The PDK used here is IHP SG13G2 with a modified .lib file: the timing, capacitance and power values were changed, while the .lef, .gds and wire RC files are unchanged. All results below are for the modified .lib, and differ from what the original PDK gives.

==> config.mk <==
export PLATFORM = ihp-sg13g2
export DESIGN_NAME = uart_tx
export DESIGN_NICKNAME = d
export VERILOG_FILES = /design/src/rtl/uart_pkg.sv /design/src/rtl/parity_calc.sv /design/src/rtl/uart_tx.sv
export SDC_FILE = /design/constraint.sdc
export NUM_CORES = 1
export LEC_CHECK = 0
export BUFFER_PORTS_ARGS = -buffer_cell sg13g2_buf_2
export CAP_MARGIN = 40
export CORE_MARGIN = 22
export CORE_UTILIZATION = 46
export DETAILED_ROUTE_END_ITERATION = 10
export LIB_FILES = /design/modified/sg13g2_stdcell_typ_1p20V_25C.lib
export PLACE_DENSITY = 0.64
export SYNTH_ARGS = -nofsm -noshare
export SYNTH_HDL_FRONTEND = slang
export SYNTH_SLANG_ARGS = --single-unit
==> constraint.sdc <==
create_clock -name clk -period 6.7 [get_ports clk]
set_input_delay 1.005 -clock clk [delete_from_list [all_inputs] [get_ports clk]]
set_output_delay 1.005 -clock clk [all_outputs]
set_load 0.005 [all_outputs]
==> src/rtl/uart_pkg.sv <==
// Shared UART definitions: FSM state encodings and parity-type constants,
// used by both the transmitter and the receiver.
package uart_pkg;

  localparam logic [2:0] ST_IDLE   = 3'd0;
  localparam logic [2:0] ST_START  = 3'd1;
  localparam logic [2:0] ST_DATA   = 3'd2;
  localparam logic [2:0] ST_PARITY = 3'd3;
  localparam logic [2:0] ST_STOP   = 3'd4;

  localparam logic PAR_EVEN = 1'b0;
  localparam logic PAR_ODD  = 1'b1;

  typedef enum logic [2:0] {
    IDLE   = ST_IDLE,
    START  = ST_START,
    DATA   = ST_DATA,
    PARITY = ST_PARITY,
    STOP   = ST_STOP
  } uart_state_e;

endpackage

==> src/rtl/parity_calc.sv <==
// Parity generator shared by transmitter (generation) and receiver (checking).
module parity_calc
  import uart_pkg::*;
#(
  parameter int DATA_WIDTH = 8
) (
  input  logic [DATA_WIDTH-1:0] data,
  input  logic                  par_typ,
  output logic                  par_bit
);

  function automatic logic xor_reduce(input logic [DATA_WIDTH-1:0] v);
    logic acc;
    acc = 1'b0;
    for (int i = 0; i < DATA_WIDTH; i++) begin
      acc = acc ^ v[i];
    end
    return acc;
  endfunction

  // Even parity is the plain XOR; odd parity is its inverse.
  always_comb begin
    par_bit = 1'b0;
    case (par_typ)
      PAR_EVEN: par_bit = xor_reduce(data);
      PAR_ODD:  par_bit = ~xor_reduce(data);
      default:  par_bit = 1'b0;
    endcase
  end

endmodule

==> src/rtl/uart_tx.sv <==
// UART transmitter: start bit, LSB-first data, optional parity, one stop bit,
// each bit held for max(prescale,1) clocks. tx_out and busy are registered.
module uart_tx
  import uart_pkg::*;
#(
  parameter int DATA_WIDTH     = 8,
  parameter int PRESCALE_WIDTH = 6
) (
  input  logic                      clk,
  input  logic                      rst,
  input  logic [DATA_WIDTH-1:0]     p_data,
  input  logic                      data_valid,
  input  logic                      par_en,
  input  logic                      par_typ,
  input  logic [PRESCALE_WIDTH-1:0] prescale,
  output logic                      tx_out,
  output logic                      busy
);

  localparam int IDX_W = (DATA_WIDTH > 1) ? $clog2(DATA_WIDTH) : 1;
  localparam logic [IDX_W-1:0] IDX_LAST = IDX_W'(DATA_WIDTH - 1);
  localparam logic [PRESCALE_WIDTH-1:0] PS_ONE = PRESCALE_WIDTH'(1);

  uart_state_e               state_q, state_d;
  logic [PRESCALE_WIDTH-1:0] cnt_q, cnt_d;
  logic [PRESCALE_WIDTH-1:0] presc_q, presc_d;
  logic [IDX_W-1:0]          idx_q, idx_d;
  logic [DATA_WIDTH-1:0]     shreg_q, shreg_d;
  logic                      par_en_q, par_en_d;
  logic                      par_bit_q, par_bit_d;
  logic                      tx_q, tx_d;
  logic                      busy_q, busy_d;
  logic                      par_bit_s;
  logic                      bit_end_s;

  parity_calc #(
    .DATA_WIDTH(DATA_WIDTH)
  ) u_parity (
    .data   (p_data),
    .par_typ(par_typ),
    .par_bit(par_bit_s)
  );

  assign bit_end_s = (cnt_q == (presc_q - PS_ONE));

  // State and datapath registers with synchronous reset.
  always_ff @(posedge clk) begin
    if (rst) begin
      state_q   <= IDLE;
      cnt_q     <= {PRESCALE_WIDTH{1'b0}};
      presc_q   <= PS_ONE;
      idx_q     <= {IDX_W{1'b0}};
      shreg_q   <= {DATA_WIDTH{1'b0}};
      par_en_q  <= 1'b0;
      par_bit_q <= 1'b0;
      tx_q      <= 1'b1;
      busy_q    <= 1'b0;
    end else begin
      state_q   <= state_d;
      cnt_q     <= cnt_d;
      presc_q   <= presc_d;
      idx_q     <= idx_d;
      shreg_q   <= shreg_d;
      par_en_q  <= par_en_d;
      par_bit_q <= par_bit_d;
      tx_q      <= tx_d;
      busy_q    <= busy_d;
    end
  end

  // Next-state logic; tx_d carries the value of the bit that starts next cycle.
  always_comb begin
    state_d   = state_q;
    cnt_d     = cnt_q;
    presc_d   = presc_q;
    idx_d     = idx_q;
    shreg_d   = shreg_q;
    par_en_d  = par_en_q;
    par_bit_d = par_bit_q;
    tx_d      = tx_q;
    busy_d    = busy_q;

    case (state_q)
      IDLE: begin
        cnt_d  = {PRESCALE_WIDTH{1'b0}};
        idx_d  = {IDX_W{1'b0}};
        tx_d   = 1'b1;
        busy_d = 1'b0;
        if (data_valid) begin
          state_d   = START;
          shreg_d   = p_data;
          par_en_d  = par_en;
          par_bit_d = par_bit_s;
          presc_d   = (prescale == {PRESCALE_WIDTH{1'b0}}) ? PS_ONE : prescale;
          tx_d      = 1'b0;
          busy_d    = 1'b1;
        end else begin
          state_d = IDLE;
        end
      end

      START: begin
        if (bit_end_s) begin
          cnt_d   = {PRESCALE_WIDTH{1'b0}};
          state_d = DATA;
          idx_d   = {IDX_W{1'b0}};
          tx_d    = shreg_q[0];
          shreg_d = shreg_q >> 1;
        end else begin
          cnt_d = cnt_q + PS_ONE;
        end
      end

      DATA: begin
        if (bit_end_s) begin
          cnt_d = {PRESCALE_WIDTH{1'b0}};
          if (idx_q == IDX_LAST) begin
            if (par_en_q) begin
              state_d = PARITY;
              tx_d    = par_bit_q;
            end else begin
              state_d = STOP;
              tx_d    = 1'b1;
            end
          end else begin
            idx_d   = idx_q + IDX_W'(1);
            tx_d    = shreg_q[0];
            shreg_d = shreg_q >> 1;
          end
        end else begin
          cnt_d = cnt_q + PS_ONE;
        end
      end

      PARITY: begin
        if (bit_end_s) begin
          cnt_d   = {PRESCALE_WIDTH{1'b0}};
          state_d = STOP;
          tx_d    = 1'b1;
        end else begin
          cnt_d = cnt_q + PS_ONE;
        end
      end

      STOP: begin
        if (bit_end_s) begin
          cnt_d   = {PRESCALE_WIDTH{1'b0}};
          state_d = IDLE;
          tx_d    = 1'b1;
          busy_d  = 1'b0;
        end else begin
          cnt_d = cnt_q + PS_ONE;
        end
      end

      default: begin
        state_d = IDLE;
        cnt_d   = {PRESCALE_WIDTH{1'b0}};
        tx_d    = 1'b1;
        busy_d  = 1'b0;
      end
    endcase
  end

  assign tx_out = tx_q;
  assign busy   = busy_q;

endmodule

==> ihp-sg13g2_excerpts/config.mk <==
# Excerpt of ihp-sg13g2/config.mk
# A value set with ?= is a default, which the design's own settings replace.
export DONT_USE_CELLS += \
sg13g2_lgcp_1 \
sg13g2_sighold \
sg13g2_slgcp_1 \
sg13g2_dfrbp_2
export IO_PLACER_V ?= Metal2
export IO_PLACER_H ?= Metal3
export MIN_ROUTING_LAYER    ?= Metal2
export MAX_ROUTING_LAYER    ?= Metal5
==> ihp-sg13g2_excerpts/tech.lef <==
# Excerpt of ihp-sg13g2/lef/sg13g2_tech.lef
LAYER Metal2
  TYPE ROUTING ;
  DIRECTION VERTICAL ;
  PITCH 0.48 ;
  WIDTH 0.20 ;
END Metal2
LAYER Metal3
  TYPE ROUTING ;
  DIRECTION HORIZONTAL ;
  PITCH 0.42 ;
  WIDTH 0.20 ;
END Metal3
LAYER Metal4
  TYPE ROUTING ;
  DIRECTION VERTICAL ;
  PITCH 0.48 ;
  WIDTH 0.20 ;
END Metal4
LAYER Metal5
  TYPE ROUTING ;
  DIRECTION HORIZONTAL ;
  PITCH 0.42 ;
  WIDTH 0.20 ;
END Metal5
# Excerpt of ihp-sg13g2/lef/sg13g2_stdcell.lef
SITE CoreSite
  CLASS CORE ;
  SIZE 0.48 BY 3.78 ;
END CoreSite
==> ihp-sg13g2_excerpts/setRC.tcl <==
# Excerpt of ihp-sg13g2/setRC.tcl
# kohm/um and pF/um, for estimates until the routed wires are extracted.
set_layer_rc -layer Metal2 -resistance 2.53519E-03 -capacitance 1.69121E-04
set_layer_rc -layer Metal3 -resistance 1.54329E-03 -capacitance 1.82832E-04
set_layer_rc -layer Metal4 -resistance 6.31424E-04 -capacitance 1.66454E-04
set_layer_rc -layer Metal5 -resistance 6.84051E-04 -capacitance 8.57431E-05
set_wire_rc -signal -resistance 2.07259E-03 -capacitance 1.73072E-04
set_wire_rc -clock -resistance 2.48603E-03 -capacitance 1.44812E-04
==> ihp-sg13g2_excerpts/modified/cells.lib <==
/* Modified .lib (not the original IHP SG13G2 values) */
/* An excerpt, not the whole library; the values are the modified ones that the flow read. It holds,
   for a selection of cell families, the type with the most instances after synthesis of run 1. Some
   cells of the worst setup path after layout of run 1 are included. Delay tables are given for some
   arcs of that path, cut to the rows and columns near its slews and loads. Further tables are
   examples, with their first few index points only. Everything else is left out. */
/* /design/modified/sg13g2_stdcell_typ_1p20V_25C.lib (modified) */
library (sg13g2_stdcell_typ_1p20V_25C) {
  delay_model : table_lookup;
  capacitive_load_unit (1,pf);
  leakage_power_unit : "1pW";
  time_unit : "1ns";
  voltage_unit : "1V";
  input_threshold_pct_fall : 50;
  input_threshold_pct_rise : 50;
  nom_voltage : 1.2;
  output_threshold_pct_fall : 50;
  output_threshold_pct_rise : 50;
  slew_lower_threshold_pct_fall : 20;
  slew_lower_threshold_pct_rise : 20;
  slew_upper_threshold_pct_fall : 80;
  slew_upper_threshold_pct_rise : 80;
  power_lut_template (POWER_7x7ds1) {
    variable_1 : input_transition_time;
    variable_2 : total_output_net_capacitance;
  }
  lu_table_template (TIMING_DELAY_7x7ds1) {
    variable_1 : input_net_transition;
    variable_2 : total_output_net_capacitance;
  }
  power_lut_template (passive_POWER_7x1ds1) {
    variable_1 : input_transition_time;
  }
  cell (sg13g2_a21oi_1) {
    area : 9.072;
    cell_leakage_power : 137.372;
    pin (Y) {
      direction : "output";
      function : "!((A1*A2)+B1)";
      timing () {
        related_pin : "A2";
        timing_sense : negative_unate;
        timing_type : combinational;
        cell_rise (TIMING_DELAY_7x7ds1) {
          index_1 ("0.0186, 0.0966");
          index_2 ("0.001, 0.0234, 0.039");
          values ( \
            "0.0868139, 0.294593, 0.437341", \
            "0.131337, 0.347026, 0.489997" \
          );
        }
      }
    }
    pin (A1) {
      direction : "input";
      capacitance : 0.00316462;
      rise_capacitance : 0.00313522;
      fall_capacitance : 0.00319402;
    }
    pin (A2) {
      direction : "input";
      capacitance : 0.00320196;
      rise_capacitance : 0.00325061;
      fall_capacitance : 0.00315332;
    }
    pin (B1) {
      direction : "input";
      capacitance : 0.0030222;
      rise_capacitance : 0.00309624;
      fall_capacitance : 0.00294818;
    }
  }
  cell (sg13g2_and3_1) {
    area : 12.7008;
    cell_leakage_power : 162.795;
    pin (X) {
      direction : "output";
      function : "(A*B*C)";
      timing () {
        related_pin : "A";
        timing_sense : positive_unate;
        timing_type : combinational;
        cell_rise (TIMING_DELAY_7x7ds1) {
          index_1 ("0.0186, 0.0966");
          index_2 ("0.001, 0.0234, 0.039");
          values ( \
            "0.116871, 0.21516, 0.272312", \
            "0.15821, 0.257163, 0.31469" \
          );
        }
      }
    }
    pin (A) {
      direction : "input";
      capacitance : 0.00304286;
      rise_capacitance : 0.00303432;
      fall_capacitance : 0.0030514;
    }
    pin (B) {
      direction : "input";
      capacitance : 0.00301729;
      rise_capacitance : 0.00306784;
      fall_capacitance : 0.00296675;
    }
    pin (C) {
      direction : "input";
      capacitance : 0.00302698;
      rise_capacitance : 0.00309193;
      fall_capacitance : 0.00296202;
    }
  }
  cell (sg13g2_buf_1) {
    area : 7.2576;
    cell_leakage_power : 105.904;
    pin (X) {
      direction : "output";
      function : "A";
      timing () {
        related_pin : "A";
        timing_sense : positive_unate;
        timing_type : combinational;
        cell_fall (TIMING_DELAY_7x7ds1) {
          index_1 ("0.0966, 0.174, 0.3294");
          index_2 ("0.0234, 0.039");
          values ( \
            "0.200412, 0.24969", \
            "0.230484, 0.279916", \
            "0.27437, 0.323668" \
          );
        }
      }
    }
    pin (A) {
      direction : "input";
      capacitance : 0.00210495;
      rise_capacitance : 0.00213224;
      fall_capacitance : 0.00207767;
    }
  }
  cell (sg13g2_dfrbpq_1) {
    area : 48.9888;
    cell_leakage_power : 668.776;
    pin (Q) {
      direction : "output";
      function : "IQ";
      timing () {
        related_pin : "CLK";
        timing_sense : non_unate;
        timing_type : rising_edge;
        cell_fall (TIMING_DELAY_7x7ds1) {
          index_1 ("0.0186, 0.0966, 0.174");
          index_2 ("0.001, 0.0234, 0.039");
          values ( \
            "0.225256, 0.305312, 0.355847", \
            "0.280165, 0.360405, 0.41114", \
            "0.317078, 0.397276, 0.447956" \
          );
        }
      }
    }
    pin (CLK) {
      direction : "input";
      capacitance : 0.00271429;
      rise_capacitance : 0.00290996;
      fall_capacitance : 0.002486;
      internal_power () {
        rise_power (passive_POWER_7x1ds1) {
          index_1 ("0.0186, 0.0966, 0.174");
          values ( \
            "0.0086165, 0.00831519, 0.00833578" \
          );
        }
      }
    }
    pin (D) {
      direction : "input";
      capacitance : 0.00139123;
      rise_capacitance : 0.00138134;
      fall_capacitance : 0.00140113;
    }
    pin (RESET_B) {
      direction : "input";
      capacitance : 0.00498493;
      rise_capacitance : 0.00499466;
      fall_capacitance : 0.00497681;
    }
    ff (IQ,IQN) {
      clear : "RESET_B'";
      clocked_on : "CLK";
      next_state : "D";
    }
  }
  cell (sg13g2_inv_1) {
    area : 5.4432;
    cell_leakage_power : 42.2121;
    pin (Y) {
      direction : "output";
      function : "!(A)";
      timing () {
        related_pin : "A";
        timing_sense : negative_unate;
        timing_type : combinational;
        cell_rise (TIMING_DELAY_7x7ds1) {
          index_1 ("0.0186, 0.0966");
          index_2 ("0.001, 0.0234, 0.039");
          values ( \
            "0.0335205, 0.138382, 0.208863", \
            "0.0649284, 0.207628, 0.280917" \
          );
        }
      }
    }
    pin (A) {
      direction : "input";
      capacitance : 0.00272408;
      rise_capacitance : 0.00277324;
      fall_capacitance : 0.00267492;
    }
  }
  cell (sg13g2_mux2_1) {
    area : 18.144;
    cell_leakage_power : 157.657;
    pin (X) {
      direction : "output";
      function : "(!S*A0)+(S*A1)";
      timing () {
        related_pin : "A0";
        timing_sense : positive_unate;
        timing_type : combinational;
        cell_rise (TIMING_DELAY_7x7ds1) {
          index_1 ("0.0186, 0.0966");
          index_2 ("0.001, 0.0234, 0.039");
          values ( \
            "0.112756, 0.213546, 0.276899", \
            "0.163441, 0.264706, 0.328197" \
          );
        }
      }
    }
    pin (A0) {
      direction : "input";
      capacitance : 0.00325324;
      rise_capacitance : 0.00330292;
      fall_capacitance : 0.00320355;
    }
    pin (A1) {
      direction : "input";
      capacitance : 0.00337499;
      rise_capacitance : 0.00342447;
      fall_capacitance : 0.00332551;
    }
    pin (S) {
      direction : "input";
      capacitance : 0.00590886;
      rise_capacitance : 0.00596301;
      fall_capacitance : 0.00585472;
    }
  }
  cell (sg13g2_nand2_1) {
    area : 7.2576;
    cell_leakage_power : 72.3086;
    pin (Y) {
      direction : "output";
      function : "!(A*B)";
      internal_power () {
        related_pin : "B";
        rise_power (POWER_7x7ds1) {
          index_1 ("0.0186, 0.0966");
          index_2 ("0.001, 0.0234");
          values ( \
            "0.00153452, 0.00165058", \
            "0.00141451, 0.0015435" \
          );
        }
      }
    }
    pin (A) {
      direction : "input";
      capacitance : 0.00386715;
      rise_capacitance : 0.00392304;
      fall_capacitance : 0.00381125;
    }
    pin (B) {
      direction : "input";
      capacitance : 0.00399068;
      rise_capacitance : 0.00414868;
      fall_capacitance : 0.00383267;
    }
  }
  cell (sg13g2_nand2b_1) {
    area : 9.072;
    pin (Y) {
      direction : "output";
      function : "!(!A_N*B)";
      timing () {
        related_pin : "A_N";
        timing_sense : positive_unate;
        timing_type : combinational;
        cell_fall (TIMING_DELAY_7x7ds1) {
          index_1 ("0.0186, 0.0966, 0.174");
          index_2 ("0.001, 0.0234");
          values ( \
            "0.0883369, 0.223747", \
            "0.13375, 0.269997", \
            "0.161924, 0.29859" \
          );
        }
      }
    }
    pin (A_N) {
      direction : "input";
      capacitance : 0.00300452;
      rise_capacitance : 0.00304461;
      fall_capacitance : 0.00296443;
    }
    pin (B) {
      direction : "input";
      capacitance : 0.004054;
      rise_capacitance : 0.00421257;
      fall_capacitance : 0.00389543;
    }
  }
  cell (sg13g2_nor3_1) {
    area : 9.072;
    cell_leakage_power : 100.789;
    pin (Y) {
      direction : "output";
      function : "!(A+B+C)";
      internal_power () {
        related_pin : "C";
        rise_power (POWER_7x7ds1) {
          index_1 ("0.0186, 0.0966");
          index_2 ("0.001, 0.0234, 0.039");
          values ( \
            "0.00227009, 0.0025198, 0.00251488", \
            "0.00216693, 0.00235585, 0.00236738" \
          );
        }
      }
    }
    pin (A) {
      direction : "input";
      capacitance : 0.00322175;
      rise_capacitance : 0.00317804;
      fall_capacitance : 0.00326545;
    }
    pin (B) {
      direction : "input";
      capacitance : 0.00323382;
      rise_capacitance : 0.00322354;
      fall_capacitance : 0.00324411;
    }
    pin (C) {
      direction : "input";
      capacitance : 0.00310167;
      rise_capacitance : 0.00318451;
      fall_capacitance : 0.00301883;
    }
  }
  cell (sg13g2_nor4_2) {
    area : 21.7728;
    pin (Y) {
      direction : "output";
      function : "!(A+B+C+D)";
      timing () {
        related_pin : "C";
        timing_sense : negative_unate;
        timing_type : combinational;
        cell_rise (TIMING_DELAY_7x7ds1) {
          index_1 ("0.0186, 0.0966");
          index_2 ("0.001, 0.0468");
          values ( \
            "0.104298, 0.417817", \
            "0.131288, 0.447597" \
          );
        }
      }
    }
    pin (A) {
      direction : "input";
      capacitance : 0.006162;
      rise_capacitance : 0.00609081;
      fall_capacitance : 0.00623318;
    }
    pin (B) {
      direction : "input";
      capacitance : 0.00611736;
      rise_capacitance : 0.0060988;
      fall_capacitance : 0.00613592;
    }
    pin (C) {
      direction : "input";
      capacitance : 0.0060691;
      rise_capacitance : 0.00609916;
      fall_capacitance : 0.00603905;
    }
    pin (D) {
      direction : "input";
      capacitance : 0.00592135;
      rise_capacitance : 0.00611899;
      fall_capacitance : 0.00572371;
    }
  }
  cell (sg13g2_o21ai_1) {
    area : 9.072;
    cell_leakage_power : 129.173;
    pin (Y) {
      direction : "output";
      function : "!((A1+A2)*B1)";
      timing () {
        related_pin : "A1";
        timing_sense : negative_unate;
        timing_type : combinational;
        cell_rise (TIMING_DELAY_7x7ds1) {
          index_1 ("0.0186, 0.0966");
          index_2 ("0.001, 0.0234, 0.039");
          values ( \
            "0.117641, 0.393584, 0.582532", \
            "0.167813, 0.450616, 0.640063" \
          );
        }
      }
    }
    pin (A1) {
      direction : "input";
      capacitance : 0.00428187;
      rise_capacitance : 0.00439951;
      fall_capacitance : 0.00416423;
    }
    pin (A2) {
      direction : "input";
      capacitance : 0.00424256;
      rise_capacitance : 0.00447998;
      fall_capacitance : 0.00400515;
    }
    pin (B1) {
      direction : "input";
      capacitance : 0.00407623;
      rise_capacitance : 0.00419052;
      fall_capacitance : 0.00396194;
    }
  }
  cell (sg13g2_or3_1) {
    area : 12.7008;
    pin (X) {
      direction : "output";
      function : "(A+B+C)";
      timing () {
        related_pin : "A";
        timing_sense : positive_unate;
        timing_type : combinational;
        cell_fall (TIMING_DELAY_7x7ds1) {
          index_1 ("0.0186, 0.0966, 0.174");
          index_2 ("0.0234, 0.039, 0.0648");
          values ( \
            "0.382553, 0.452239, 0.561404", \
            "0.432532, 0.502876, 0.611585", \
            "0.469401, 0.539816, 0.649018" \
          );
        }
      }
      timing () {
        related_pin : "C";
        timing_sense : positive_unate;
        timing_type : combinational;
        cell_fall (TIMING_DELAY_7x7ds1) {
          index_1 ("0.0966, 0.174, 0.3294");
          index_2 ("0.001, 0.0234");
          values ( \
            "0.260001, 0.398684", \
            "0.302432, 0.443519", \
            "0.36687, 0.511997" \
          );
        }
      }
    }
    pin (A) {
      direction : "input";
      capacitance : 0.00303525;
      rise_capacitance : 0.00304763;
      fall_capacitance : 0.00302288;
    }
    pin (B) {
      direction : "input";
      capacitance : 0.00295733;
      rise_capacitance : 0.00300032;
      fall_capacitance : 0.00291433;
    }
    pin (C) {
      direction : "input";
      capacitance : 0.0028116;
      rise_capacitance : 0.00292429;
      fall_capacitance : 0.00269893;
    }
  }
  cell (sg13g2_or4_1) {
    area : 14.5152;
    cell_leakage_power : 91.8407;
    pin (X) {
      direction : "output";
      function : "(A+B+C+D)";
    }
    pin (A) {
      direction : "input";
      capacitance : 0.00302778;
      rise_capacitance : 0.00304319;
      fall_capacitance : 0.00301238;
    }
    pin (B) {
      direction : "input";
      capacitance : 0.00292167;
      rise_capacitance : 0.00296273;
      fall_capacitance : 0.00288061;
    }
    pin (C) {
      direction : "input";
      capacitance : 0.00288334;
      rise_capacitance : 0.00294298;
      fall_capacitance : 0.0028237;
    }
    pin (D) {
      direction : "input";
      capacitance : 0.00278728;
      rise_capacitance : 0.00290929;
      fall_capacitance : 0.00266527;
    }
  }
  cell (sg13g2_tiehi) {
    area : 7.2576;
    cell_leakage_power : 39.4849;
    pin (L_HI) {
      direction : "output";
      function : "1";
    }
  }
  cell (sg13g2_xnor2_1) {
    area : 14.5152;
    cell_leakage_power : 229.825;
    pin (Y) {
      direction : "output";
      function : "!(A^B)";
      timing () {
        related_pin : "A";
        timing_sense : non_unate;
        timing_type : combinational;
        cell_rise (TIMING_DELAY_7x7ds1) {
          index_1 ("0.0186, 0.0966");
          index_2 ("0.001, 0.0234");
          values ( \
            "0.0864898, 0.2964", \
            "0.130281, 0.347547" \
          );
        }
      }
    }
    pin (A) {
      direction : "input";
      capacitance : 0.00787051;
      rise_capacitance : 0.00791697;
      fall_capacitance : 0.00782404;
    }
    pin (B) {
      direction : "input";
      capacitance : 0.00712363;
      rise_capacitance : 0.00715345;
      fall_capacitance : 0.00709381;
    }
  }
}
# results with the modified .lib
# Yosys cells after proc, flatten, opt, wreduce, memory -nomap -nowiden
# Cells that the tools add are included.
# word_totals
ff_bits,30
inputBits,19
output_inout_bits,2
wordCells,78
# classes
n_addsub,3
n_eq_ne,14
n_mux,28
bitwise,11
n_reduce_logical,13
# ops
op,count
$mux W8,4
$mux W3,8
$pmux W8 S3,1
$pmux W3 S5,1
$ne A2 B2 Y1 const B,7
$reduce_and A5 Y1,2
$mux W1,9
$pmux W3 S3,1
$xor A1 B1 Y1,7
$add A6 B1 Y6 const B,1
$eq A3 B2 Y1 const B,2
$eq A3 B3 Y1 const B,2
$eq A6 B6 Y1,1
$logic_not A6 Y1,1
$mux W6,1
$reduce_or A3 Y1,2
$sub A6 B1 Y6 const B,1
$not A1 Y1,4
$pmux W1 S4,1
$reduce_and A2 Y1,2
$reduce_and A4 Y1,1
$reduce_or A4 Y1,1
$add A3 B1 Y3 const B,1
$eq A3 B1 Y1 const B,1
7 further kinds,7

# Depth between registers and ports, before layout
# Gate-level depths: netlist of run 1.
# logic_depth
word_depth,9
mapped_depth,9
depth_no_buf,7

# Cells and area by module
# Synthesis of run 1 repeated with hierarchy kept, for this count alone.
# hier_totals
hier_cells,216
hier_area_um2,3436.4
# modules_own_cells
module,n_inst,cells_per_inst,area_each_um2
uart_tx,1,208,3320.2
parity_calc,1,8,116.1

# Worst setup path before layout of run 1
# OpenSTA, ideal clock, no wires.
# synth_path
kind,reg-to-reg
startpoint,reg presc_q[1]
endpoint,reg shreg_q[6]
arrival_ns,2.067
required_time_ns,6.507
path_slack_ns,4.440
stages_incl_launch_ff,10
n_path_buf,2
cell_sequence,dfrbpq_1 -> or4_1 -> nor4_2 -> a221oi_1 -> or3_1 -> buf_4 -> a21o_1 -> buf_4 -> a221oi_1 -> nor3_1
# synth_between
elab_chain_len,4
elab_cells_between_ends,5
cone_classes,add/sub: 1; eq/ne: 3; reduce/logical: 1
# synth_lines
element,line_no,text
from (decl),uart_tx.sv:26,"logic [PRESCALE_WIDTH-1:0] presc_q, presc_d;"
from (signal assigned),uart_tx.sv:61,presc_q <= presc_d;
$sub A6 B1 Y6 (*),uart_tx.sv:44,assign bit_end_s = (cnt_q == (presc_q - PS_ONE));
$eq A6 B6 Y1 (*),uart_tx.sv:44,
$ne A2 B2 Y1 (no source line),--,
$reduce_and A5 Y1 (no source line) (*),--,
to (signal assigned),uart_tx.sv:53,shreg_q <= {DATA_WIDTH{1'b0}};
to (signal assigned),uart_tx.sv:63,shreg_q <= shreg_d;
to (decl),uart_tx.sv:28,"logic [DATA_WIDTH-1:0] shreg_q, shreg_d;"
# Every way passes the cells marked *; elsewhere a longest branch is shown, timed or not.
# A chain may end at the register's enable or synchronous reset.

# Final worst setup path of run 1
# layout_path
startpoint,reg presc_q[1]
endpoint,reg state_q[2]
# layout_between
elab_chain_len,4
elab_cells_between_ends,7
cone_classes,add/sub: 1; eq/ne: 5; reduce/logical: 1
# layout_lines
element,line_no,text
$sub A6 B1 Y6 (*),uart_tx.sv:44,
$eq A6 B6 Y1 (*),uart_tx.sv:44,
$ne A2 B2 Y1 (no source line),--,
$reduce_and A5 Y1 (no source line) (*),--,
to (signal assigned),uart_tx.sv:59,state_q <= state_d;
to (decl),uart_tx.sv:24,"uart_state_e state_q, state_d;"
# Marked as above.

# The excerpt's cells in the synthesized netlist of run 1
# synth_cell_usage
cell,count,total_area_um2
dfrbpq_1,30,1469.7
nand2_1,29,210.5
nor3_1,22,199.6
a21oi_1,15,136.1
xnor2_1,11,159.7
buf_1,11,79.8
o21ai_1,9,81.6
inv_1,9,49.0
nand2b_1,4,36.3
or4_1,3,43.5
or3_1,3,38.1
nor4_2,2,43.5
and3_1,2,25.4
mux2_1,1,18.1
tiehi,1,7.3
types not in the excerpt (15),72,776.5
total,224,3374.7

# Cell delays on the worst setup path of the routed design of run 1
# Extracted parasitics: loads include the wires, and delays are computed at the effective capacitance, not at the whole load.
# layout_path_start
kind,reg-to-reg
launch_clk_at_ns,0.3270
# layout_path_arcs
cell,arc,edges,input_wire_delay_ns,input_slew_ns,load_pF,arc_delay_ns
dfrbpq_1,CLK->Q,rise->fall,0.0000,0.0518,0.0345,0.3644
or4_1,B->X,fall->fall,0.0003,0.1620,0.0065,0.4529
nor4_2,C->Y,fall->rise,0.0000,0.0965,0.0050,0.1591
a221oi_1,C1->Y,rise->fall,0.0000,0.1384,0.0076,0.1300
or3_1,A->X,fall->fall,0.0001,0.1569,0.0303,0.4918
buf_1,A->X,fall->fall,0.0007,0.2078,0.0286,0.2562
buf_1,A->X,fall->fall,0.0002,0.1353,0.0351,0.2523
nand2b_1,A_N->Y,fall->fall,0.0004,0.1618,0.0073,0.1960
or3_1,C->X,fall->fall,0.0000,0.1048,0.0041,0.2837
a21oi_1,A2->Y,fall->rise,0.0000,0.0717,0.0027,0.1336
# layout_capture
arrival_ns,3.0491
required_time_ns,6.8250
path_slack_ns,3.7759

# results with the modified .lib
==> results_dict.tcl, run 1 <==
set metrics [dict create \
    cts.sink_count 30 \
    final-instance-count-excl-fill 284 \
    register_area_um2 1470 \
    initial_utilization_pct 47.5 \
    multiInputGateArea_um2 1720 \
    cts_tree "done" \
    grt_pass1_vias 1682 \
    port-buffer-count 20 \
    min_delay_endpoint "cnt_q[0]" \
    dieHeight_um 130 \
    post_synth_num_cell_types 30 \
    synthFlopType "sg13g2_dfrbpq_1" \
    totalPowerFinal_uw 382 \
    setup_total_neg_slack_ps 0 \
    maximum_fanout_along_the_worst_path 8 \
    drt_iter0_markers 54 \
    gr-usage-metal4_pct 0 \
    dr.pass1.iters 4 \
    globalplace.congestion 0.501 \
    final.setup_skew_ps 5.90 \
    crit_slowest_cell "sg13g2_or3_1" \
    number_of_primary_i_o_pins 21 \
    cp.arrival_ps 3050 \
    final-hold-violation-count 0 \
    synthesis.yosys.warnings 1 \
    detail_route.drc_violations 0 \
    power-per-cell-area_nw_per_um2 98.4 \
    post_synthesis_cell_type_with_the_largest_combined_area "sg13g2_dfrbpq_1" \
    clk_pin_slew_ps 50 \
    grt_setup_unrepaired "false" \
    synthMostInstantiatedCell "sg13g2_dfrbpq_1" \
    critPathCaptureType "flip-flop" \
    synth.yosys.seq_area_share_pct 43.5 \
    gr-total-overflow 0 \
    maxCapViolations 0 \
    route.antenna.remaining_nets 0 \
    status "finished, final reports clean" \
    grt_first_pass_wirelength_um 9980 \
    maxSlewHeadroom_pct 81.5 \
    cts_repair_resize_count 0 \
    detailedPlace.worstSlack_ps 3810 \
    fill_cells 427 \
    grt-busiest-layer "Metal2" \
    number_of_antenna_violations_at_the_first_check_in_global_routing 0 \
    number_of_well_taps 0 \
    min_period_over_period_pct 43.6 \
    synth_top_cells_by_area "sg13g2_dfrbpq_1, sg13g2_nand2_1, sg13g2_nor3_1" \
    die_width_um 130 \
    drv_slew 0 \
    clock_tree.root_cell "sg13g2_buf_4" \
    post-cts-setup-buffer-count 0 \
    viasPerCell 5.73 \
    cts_inserted_buffers 9 \
    final_layout_size_suffix_gt1_share_pct 11.3 \
    max_stage_delay_ps 490 \
    clock.fmax_ghz 0.342 \
    setup_viol_count_final 0 \
    rows 22 \
    grt_use_metal3_pct 7.94 \
    cts_buffer_depth 2 \
    critPathTopFamily "simple AND/OR/NAND/NOR gates" \
    maximum_number_of_pins_on_one_net_before_global_route_repair 9 \
    total_global_routing_track_utilization_pct 5.23 \
    drv_fanout 0 \
    critical_path.n_buffers_inverters 2 \
    cells_along_the_critical_path "or4_1 > nor4_2 > a221oi_1 > or3_1 > buf_1 > buf_1 > nand2b_1 > or3_1 > a21oi_1" \
    timing.reg2reg.worst_path_depth 9 \
    r2r_setup_slack_ps 3780 \
    dp.cells 273 \
    leakagePower_nw 162 \
    areaGrowthSynthToFinish_pct 14.9 \
    syn_avg_cell_area_um2 15.1 \
    avgRoutedWirePerCell_um 21.0 \
    setup.worst_path.class "reg -> reg" \
    post_synth_inst_count 224 \
    groute.layer.metal2.usage_pct 13.7 \
    worst-endpoint-required_ps 6820 \
    synth_seq_cells 30 \
    timing.hold.worst_path_depth 1 \
    timing.final.ws_setup_ps 3780 \
    totalWireLength_um 5960 \
    hp-start "cnt_q[0]" \
    r2r_start "presc_q[1]" \
    vias 1628 \
    max_slew.worst_pin.slew_ps 464 \
    area_share_of_the_leading_cell_type_in_the_synthesized_netlist_pct 43.5 \
    postCtsHoldBufs 0 \
    ir_worst_vdd_v 0.000776 \
    die_area_um2 16800 \
    critical_path.startpoint_type "flip-flop" \
    cts_htree_levels 3 \
    antennaDiodeCount 0 \
    min-delay-path-class "reg -> reg" \
    core_um2 7110 \
    finalNetCount 303 \
    timing.rr.end "state_q[2]" \
    insertion_delay_ps 330 \
    final_period_minus_worst_setup_slack_ps 2920 \
    hpwlAfterDp_um 4710 \
    synthTopCellsByCount "sg13g2_dfrbpq_1, sg13g2_nand2_1, sg13g2_nor3_1" \
    synth.cell_area_um2 3370 \
]
## state kept, by name, summed over array words and instances (netlist names)
signal,cells
shreg_q,8
cnt_q,6
presc_q,6
idx_q,3
state_q,3
busy,1
par_bit_q,1
par_en_q,1
tx_out,1
## through the flow
step | hold WS [ps] | cell area [µm²] | util, %
finish | 471 | 3880 | 54.6
global route | 506 | 3880 | 54.6
CTS | 472 | 3880 | 54.6
detailed placement | 449 | 3740 | 52.6
global placement | 450 | 3740 | 52.6
floorplan | 411 | 3590 | -
## layout by cell type, fill, tap and decap left out, drive strengths merged, types with 4 or more instances in the layout
| cell type | n |
|---|---|
| a21o | 5 |
| a21oi | 16 |
| a221oi | 9 |
| buf | 43 |
| dfrbpq | 30 |
| inv | 11 |
| nand2 | 29 |
| nand2b | 4 |
| nand3 | 6 |
| nor2 | 16 |
| nor2b | 12 |
| nor3 | 22 |
| nor4 | 6 |
| o21ai | 9 |
| tiehi | 30 |
| xnor2 | 11 |
| xor2 | 6 |
## kinds of logic after synthesis
kind of cell / Yosys count / share of synthesized area, %
buf+inv: 23 / 5.38
simple gates: 111 / 29.7
compound gates: 41 / 13.3
other cells: 1 / 0.215
xor+xnor: 17 / 7.31
mux: 1 / 0.538
flops: 30 / 43.5
## power by group
part | total [mW] | internal [mW] | switching, mW
Combinational | 0.0824 | 0.0275 | 0.0548
Sequential | 0.219 | 0.207 | 0.0112
Clock | 0.0808 | 0.0393 | 0.0413
Total | 0.382 | 0.274 | 0.107
## worst max-delay path by stage
| stage | endpoint | slack (ps) | cells after the start | start |
|---|---|---|---|---|
| 3_5_place_dp | state_q[2] | 3810 | 9 | presc_q[1] |
| 3_3_place_gp | idx_q[0] | 3910 | 8 | presc_q[1] |
| 2_1_floorplan | shreg_q[6] | 4440 | 9 | presc_q[1] |
| 5_1_grt | state_q[2] | 3580 | 9 | presc_q[1] |
| 6_report | state_q[2] | 3780 | 9 | presc_q[1] |
| 4_1_cts | state_q[2] | 3780 | 9 | presc_q[1] |
## cell type report
cell class | count | share of cell area, %
tie | 30 | 5.62
timing repair buffer | 34 | 7.30
clock buffer | 9 | 3.37
sequential | 30 | 37.9
clock inverter | 2 | 0.281
multi-input combinational | 170 | 44.3
inverter | 9 | 1.26
## worst register-to-register path, delay by kind of cell (launching register included)
family / cells / stage delay [ps]
flip-flops: 1 / 360
AO/OA/AOI/OAI: 2 / 260
buffers and inverters: 2 / 510
AND/OR/NAND/NOR: 5 / 1580
## per-layer routing
| metal | up-vias | routed length (µm) |
|---|---|---|
| Metal4 | 0 | 122 |
| Metal2 | 715 | 3180 |
| Metal5 | - | 0 |
| Metal1 | 888 | - |
| Metal3 | 25 | 2660 |
No activity file was read; power rests on OpenSTA's default activity.
==> run 2: changes to the inputs <==
--- a/config.mk
+++ b/config.mk
@@ -11,7 +11,7 @@
 export CORE_UTILIZATION = 46
 export DETAILED_ROUTE_END_ITERATION = 10
 export LIB_FILES = /design/modified/sg13g2_stdcell_typ_1p20V_25C.lib
-export PLACE_DENSITY = 0.64
+export PLACE_DENSITY = 0.66
 export SYNTH_ARGS = -nofsm -noshare
 export SYNTH_HDL_FRONTEND = slang
 export SYNTH_SLANG_ARGS = --single-unit
==> constraint.sdc (replaced) <==
create_clock -name clk -period 2.6 [get_ports clk]
set_input_delay 0.39 -clock clk [delete_from_list [all_inputs] [get_ports clk]]
set_output_delay 0.39 -clock clk [all_outputs]
set_load 0.005 [all_outputs]
# results with the modified .lib
==> run 2 against run 1 <==
  * Global-route usage is essentially flat
  * Die area is the same
  * Maximum frequency grew 22%
  * Hold slack lost 150 ps
  * Clock skew grew 3.7 ps
  * Critical endpoint is now shreg_q[3]
==> results_dict.tcl, run 2 (same netlist as run 1, synthesis figures left out) <==
set metrics [dict create \
    status "finished, final reports clean" \
    largest_register_ff_count 8 \
    drt_iter0_markers 147 \
    top_regs "shreg_q: 8 flops, cnt_q: 6 flops, presc_q: 6 flops" \
    insertion_delay_ps 330 \
    worstSetupPathDepth 7 \
    maxSlewHeadroom_pct 86.5 \
    vias 1701 \
    clk_pin_slew_ps 50 \
    critical_path.n_buffers_inverters 0 \
    gr-total-overflow 0 \
    grt_setup_unrepaired "false" \
    cts_htree_levels 3 \
    dr.pass1.iters 4 \
    totalPowerFinal_mw 1.01 \
    multiInputGateArea_um2 1730 \
    antennaDiodeCount 0 \
    totalWireLength_um 6090 \
    largest-register "shreg_q" \
    setup.worst_path.class "reg -> reg" \
    detail_route.drc_violations 0 \
    core_um2 7110 \
    final-hold-violation-count 0 \
    detailedPlace.worstSlack_ps 142 \
    power.switching_uw 293 \
    r2r_setup_slack_ps 200 \
    place_area_um2 3810 \
    final-instance-count-excl-fill 293 \
    timing.hold.worst_path_depth 3 \
    number_of_antenna_violations_at_the_first_check_in_global_routing 0 \
    fin_area_um2 3970 \
    cts_buffer_depth 2 \
    max_stage_delay_ps 430 \
    cts_tree "done" \
    cellInternalPower_uw 719 \
    number_of_primary_i_o_pins 21 \
    drv_slew 0 \
    critical_path.most_common_cell "sg13g2_a221oi_1" \
    viasPerCell 5.81 \
    dieHeight_um 130 \
    number_of_well_taps 0 \
    avgRoutedWirePerCell_um 20.8 \
    max_slew.worst_pin.slew_ps 339 \
    fill_cells 416 \
    total_global_routing_track_utilization_pct 5.19 \
    areaGrowthSynthToFinish_pct 17.6 \
    min_period_over_period_pct 92.4 \
    power-per-cell-area_nw_per_um2 255 \
    clock_tree.root_cell "sg13g2_buf_4" \
    leakagePower_nw 162 \
    clock.fmax_ghz 0.416 \
    die_area_um2 16800 \
    power.share.clock_pct 21.4 \
    grt_first_pass_wirelength_um 9990 \
    worst-endpoint-required_ps 2740 \
    drv_fanout 0 \
    timing.final.ws_setup_ps 199 \
    initial_utilization_pct 47.5 \
    most-common-layout-cells "sg13g2_dfrbpq_1, sg13g2_tiehi, sg13g2_nand2_1" \
    final_period_minus_worst_setup_slack_ps 2400 \
    switching_share_pct 28.9 \
    rows 22 \
    critical_path.startpoint_type "flip-flop" \
    timing.rr.end "shreg_q[3]" \
    cp.arrival_ps 2540 \
    finalNetCount 312 \
    route.antenna.remaining_nets 0 \
    port-buffer-count 20 \
    setup_viol_count_final 0 \
    cts.sink_count 30 \
    cts_inserted_buffers 9 \
    final_layout_size_suffix_gt1_share_pct 12.3 \
    setup_total_neg_slack_ps 0 \
    globalplace.congestion 0.522 \
    holdWs_ps 325 \
    maxCapViolations 0 \
    ir_worst_vdd_v 0.00184 \
    dp.cells 281 \
    crit_slowest_cell "sg13g2_or4_1" \
    min-delay-path-class "in -> reg" \
    crit_start "presc_q[0]" \
    maximum_number_of_pins_on_one_net_before_global_route_repair 9 \
    combPwrFrac_pct 23.3 \
    hpwlAfterDp_um 4710 \
    worstSetupEndpoint "shreg_q[3]" \
    critPathTopFamily "simple AND/OR/NAND/NOR gates" \
    part_of_the_power_in_registers_pct 55.3 \
    timing.reg2reg.worst_path_depth 7 \
    final.setup_skew_ps 9.65 \
    cells_along_the_critical_path "or4_1 > nor4_2 > a221oi_1 > or3_1 > a21o_1 > a221oi_1 > nor3_1" \
    layout.core_utilization_pct 55.9 \
    r2r_start "presc_q[0]" \
    register_area_um2 1470 \
    critPathCaptureType "flip-flop" \
    die_width_um 130 \
    postCtsHoldBufs 0 \
    grt_pass1_vias 1717 \
    maximum_fanout_along_the_worst_path 8 \
]
-- run 2: cell types whose count changed in the layout (fill, tap and decap cells not counted) --
cell            before  now
sg13g2_buf_2        20   21
sg13g2_buf_8         0    1
sg13g2_nor2b_1      12   11
sg13g2_buf_1        14   21
sg13g2_a21oi_2       1    2
sg13g2_nor2b_2       0    1
sg13g2_a21oi_1      15   14
-- run 2: worst register-to-register path, stage delays in order, from the launching register on --
cell	delay, ps
sg13g2_dfrbpq_1	310
sg13g2_or4_1	430
sg13g2_nor4_2	150
sg13g2_a221oi_1	100
sg13g2_or3_1	370
sg13g2_a21o_1	380
sg13g2_a221oi_1	360
sg13g2_nor3_1	120
-- run 2: final cells by class --
cell class	instances	area share, %
Timing Repair Buffer	43	9.23
Clock inverter	2	0.274
Inverter	9	1.23
Sequential cell	30	37.0
Multi-Input combinational cell	170	43.5
Clock buffer	9	3.29
Tie cell	30	5.48
-- run 2: how the worst min path moves through the flow --
stage	from	slack, ps	to
3_5_place_dp	shreg_q[7]	450	shreg_q[7]
3_3_place_gp	cnt_q[0]	450	cnt_q[0]
6_report	par_en	320	par_en_q
4_1_cts	par_en	320	par_en_q
5_1_grt	par_en	300	par_en_q
2_1_floorplan	cnt_q[0]	410	cnt_q[0]
-- run 2: routing by layer --
layer	vias to the layer above	share of wire, %	track usage [%]	wire (µm)
Metal1	913	-	-	-
Metal2	762	54	13.4	3270
Metal3	26	45	8.04	2720
Metal4	0	1.5	0	91
Metal5	-	0	0	0
-- run 2: timing repair --
item,4_1_cts,5_1_grt
setup endpoints to repair,0,2
gates resized for setup,0,2
setup buffers,0,1
-- run 2: power groups by stage --
stage,Sequential (mW),Combinational [mW],Clock (mW)
floorplan,0.560,0.174,0
global route,0.565,0.265,0.242
detailed placement,0.568,0.230,0
finish,0.560,0.236,0.216
CTS,0.560,0.231,0.223
global placement,0.567,0.229,0
==> run 3: changes to the inputs <==
--- a/config.mk
+++ b/config.mk
@@ -5,13 +5,14 @@
 export SDC_FILE = /design/constraint.sdc
 export NUM_CORES = 1
 export LEC_CHECK = 0
-export BUFFER_PORTS_ARGS = -buffer_cell sg13g2_buf_2
+export BUFFER_PORTS_ARGS = -buffer_cell sg13g2_buf_4
 export CAP_MARGIN = 40
 export CORE_MARGIN = 22
 export CORE_UTILIZATION = 46
 export DETAILED_ROUTE_END_ITERATION = 10
 export LIB_FILES = /design/modified/sg13g2_stdcell_typ_1p20V_25C.lib
-export PLACE_DENSITY = 0.66
+export PLACE_DENSITY = 0.64
 export SYNTH_ARGS = -nofsm -noshare
 export SYNTH_HDL_FRONTEND = slang
+export SYNTH_HIERARCHICAL = 1
 export SYNTH_SLANG_ARGS = --single-unit
==> constraint.sdc (replaced) <==
create_clock -name clk -period 3.1 [get_ports clk]
set_input_delay 0.465 -clock clk [delete_from_list [all_inputs] [get_ports clk]]
set_output_delay 0.465 -clock clk [all_outputs]
set_load 0.005 [all_outputs]
# results with the modified .lib
==> run 3 against run 2 <==
  * Synthesized cell count fell by 3.6%
  * Largest cell class unchanged
  * Maximum frequency down 11%
  * Hold slack improved by 57 ps
  * Die area rose by 1.2%
  * Total power is 18% lower
  * Global-route usage shrank 0.17 points
  * Sequential share of layout area fell by 0.20 points
  * Clock-buffer cell count did not move
  * Area after synthesis increased by 1.8%
  * Highest routed layer unchanged
  * Non-clock buffer count is 12 lower
  * First-iteration DRC count is 56% lower
==> results_dict.tcl, run 3 <==
set metrics [dict create \
    min-delay-path-class "in -> reg" \
    top_regs "shreg_q: 8 flops, cnt_q: 6 flops, presc_q: 6 flops" \
    power-per-cell-area_nw_per_um2 209 \
    route.antenna.remaining_nets 0 \
    clk_pin_slew_ps 60 \
    cts_buffer_depth 2 \
    number_of_well_taps 0 \
    largest-register "shreg_q" \
    detail_route.drc_violations 0 \
    fin_area_um2 3990 \
    synthFlopType "sg13g2_dfrbpq_1" \
    crit_start "presc_q[1]" \
    core_um2 7150 \
    synthMostInstantiatedCell "sg13g2_dfrbpq_1" \
    initial_utilization_pct 48.1 \
    clock_tree.root_cell "sg13g2_buf_4" \
    drv_fanout 0 \
    hp-start "rst" \
    area_share_of_the_leading_cell_type_in_the_synthesized_netlist_pct 42.8 \
    number_of_primary_i_o_pins 21 \
    final.setup_skew_ps 9.33 \
    maxCapViolations 0 \
    synth.cell_area_um2 3440 \
    grt_first_pass_wirelength_um 9660 \
    largest_register_ff_count 8 \
    cp.arrival_ps 2840 \
    synth_seq_cells 30 \
    dr.pass1.iters 4 \
    antennaDiodeCount 0 \
    layout.core_utilization_pct 55.9 \
    power.switching_uw 230 \
    cts_htree_levels 3 \
    syn_avg_cell_area_um2 15.9 \
    combPwrFrac_pct 22.7 \
    status "finished, final reports clean" \
    finalNetCount 295 \
    cells_along_the_critical_path "nor4_2 > xnor2_1 > a221oi_1 > or3_1 > buf_1 > a21oi_1 > nand2b_1 > a21oi_1" \
    synthesis.yosys.warnings 4 \
    post-cts-setup-buffer-count 0 \
    final-instance-count-excl-fill 276 \
    maximum_number_of_pins_on_one_net_before_global_route_repair 9 \
    ir_worst_vdd_v 0.00162 \
    synthTopCellsByCount "sg13g2_dfrbpq_1, sg13g2_nand2_1, sg13g2_nor2_1" \
    critical_path.startpoint_type "flip-flop" \
    most-common-layout-cells "sg13g2_dfrbpq_1, sg13g2_tiehi, sg13g2_buf_4" \
    postCtsHoldBufs 0 \
    final-hold-violation-count 0 \
    totalWireLength_um 5650 \
    grt_pass1_vias 1631 \
    power.share.clock_pct 21.1 \
    cts.sink_count 30 \
    cellInternalPower_uw 604 \
    rows 22 \
    maxSlewHeadroom_pct 77.1 \
    leakagePower_nw 162 \
    setup_viol_count_final 0 \
    r2r_start "presc_q[1]" \
    switching_share_pct 27.5 \
    number_of_antenna_violations_at_the_first_check_in_global_routing 0 \
    setup.worst_path.class "reg -> reg" \
    viasPerCell 5.54 \
    total_global_routing_track_utilization_pct 5.02 \
    synth.yosys.seq_area_share_pct 42.8 \
    post_synthesis_cell_type_with_the_largest_combined_area "sg13g2_dfrbpq_1" \
    cts_inserted_buffers 9 \
    die_area_um2 17000 \
    min_period_over_period_pct 86.7 \
    synth_top_cells_by_area "sg13g2_dfrbpq_1, sg13g2_xnor2_1, sg13g2_nand2_1" \
    totalPowerFinal_uw 834 \
    cts_repair_resize_count 0 \
    cts_tree "done" \
    final_layout_size_suffix_gt1_share_pct 15.2 \
    drt_iter0_markers 64 \
    gr-total-overflow 0 \
    max_stage_delay_ps 590 \
    crit_slowest_cell "sg13g2_or3_1" \
    place_area_um2 3830 \
    die_width_um 130 \
    critical_path.most_common_cell "sg13g2_a21oi_1" \
    max_slew.worst_pin.slew_ps 575 \
    maximum_fanout_along_the_worst_path 8 \
    post_synth_num_cell_types 29 \
    avgRoutedWirePerCell_um 20.5 \
    dp.cells 263 \
    critPathCaptureType "flip-flop" \
    timing.final.ws_setup_ps 412 \
    clock.fmax_ghz 0.372 \
    dieHeight_um 130 \
    insertion_delay_ps 330 \
    post_synth_inst_count 216 \
    grt_setup_unrepaired "false" \
    port-buffer-count 20 \
    vias 1530 \
    holdWs_ps 382 \
    worst-endpoint-required_ps 3250 \
    areaGrowthSynthToFinish_pct 16.2 \
    detailedPlace.worstSlack_ps 290 \
    setup_total_neg_slack_ps 0 \
    final_period_minus_worst_setup_slack_ps 2690 \
    part_of_the_power_in_registers_pct 56.2 \
    globalplace.congestion 0.501 \
    drv_slew 0 \
    hpwlAfterDp_um 4390 \
]
[run 3: cell count changes after synthesis, sizes merged, moves of 4 or more]
cell and change:
nor2b +4, a221oi -5, nor2 +9, nor3 -12
mux2 +7, a21o -4, nand4 +4
[run 3: path summary, 6_finish.rpt]
path | to | depth (start not counted) | slack, ps
hold reg to reg | shreg_q[2] | 2 | 440
hold / removal | shreg_q[5] | 2 | 380
setup reg to reg | idx_q[2] | 8 | 410
setup / recovery | idx_q[2] | 8 | 410
[run 3: per-layer routing]
metal	global-route usage, %	wire [µm]	vias to the layer above
Metal1	-	-	848
Metal2	12.8	3020	664
Metal3	7.93	2570	18
Metal4	0	65	0
Metal5	0	0	-
[run 3: cell families (layout without fill, tap and decap cells)]
group                  Yosys count  count (layout)  synth area share (%)
AO/OA/AOI/OAI                   33              33                  9.61
XOR/XNOR                        19              19                  8.03
buffers and inverters           18              49                  6.49
flip-flops                      30              30                  42.8
multiplexers                     8               8                  4.22
other                            1              30                 0.211
AND/OR/NAND/NOR                107             107                  28.7
[run 3: power groups by stage]
stage / Clock (mW) / Sequential [mW] / Combinational [mW]
after floorplan: 0 / 0.463 / 0.160
after global placement: 0 / 0.475 / 0.185
after detailed placement: 0 / 0.475 / 0.187
after CTS: 0.184 / 0.469 / 0.188
after global routing: 0.202 / 0.472 / 0.212
final: 0.176 / 0.468 / 0.189
[run 3: final cells by class]
| cell class | count | area (µm²) |
|---|---|---|
| repair buffers | 31 | 388 |
| inverters | 7 | 38.1 |
| clock buffers | 9 | 131 |
| fillers | 433 | 3150 |
| multi-input cells | 167 | 1740 |
| tie cells | 30 | 218 |
| flip-flops and latches | 30 | 1470 |
| clock inverters | 2 | 10.9 |
[run 3: critical path: cells and delay by family (launching register included)]
family,cells,cell delay (ps)
AO/OA/AOI/OAI,3,700
XOR/XNOR,1,170
buffers and inverters,1,260
flip-flops,1,380
AND/OR/NAND/NOR,3,1000
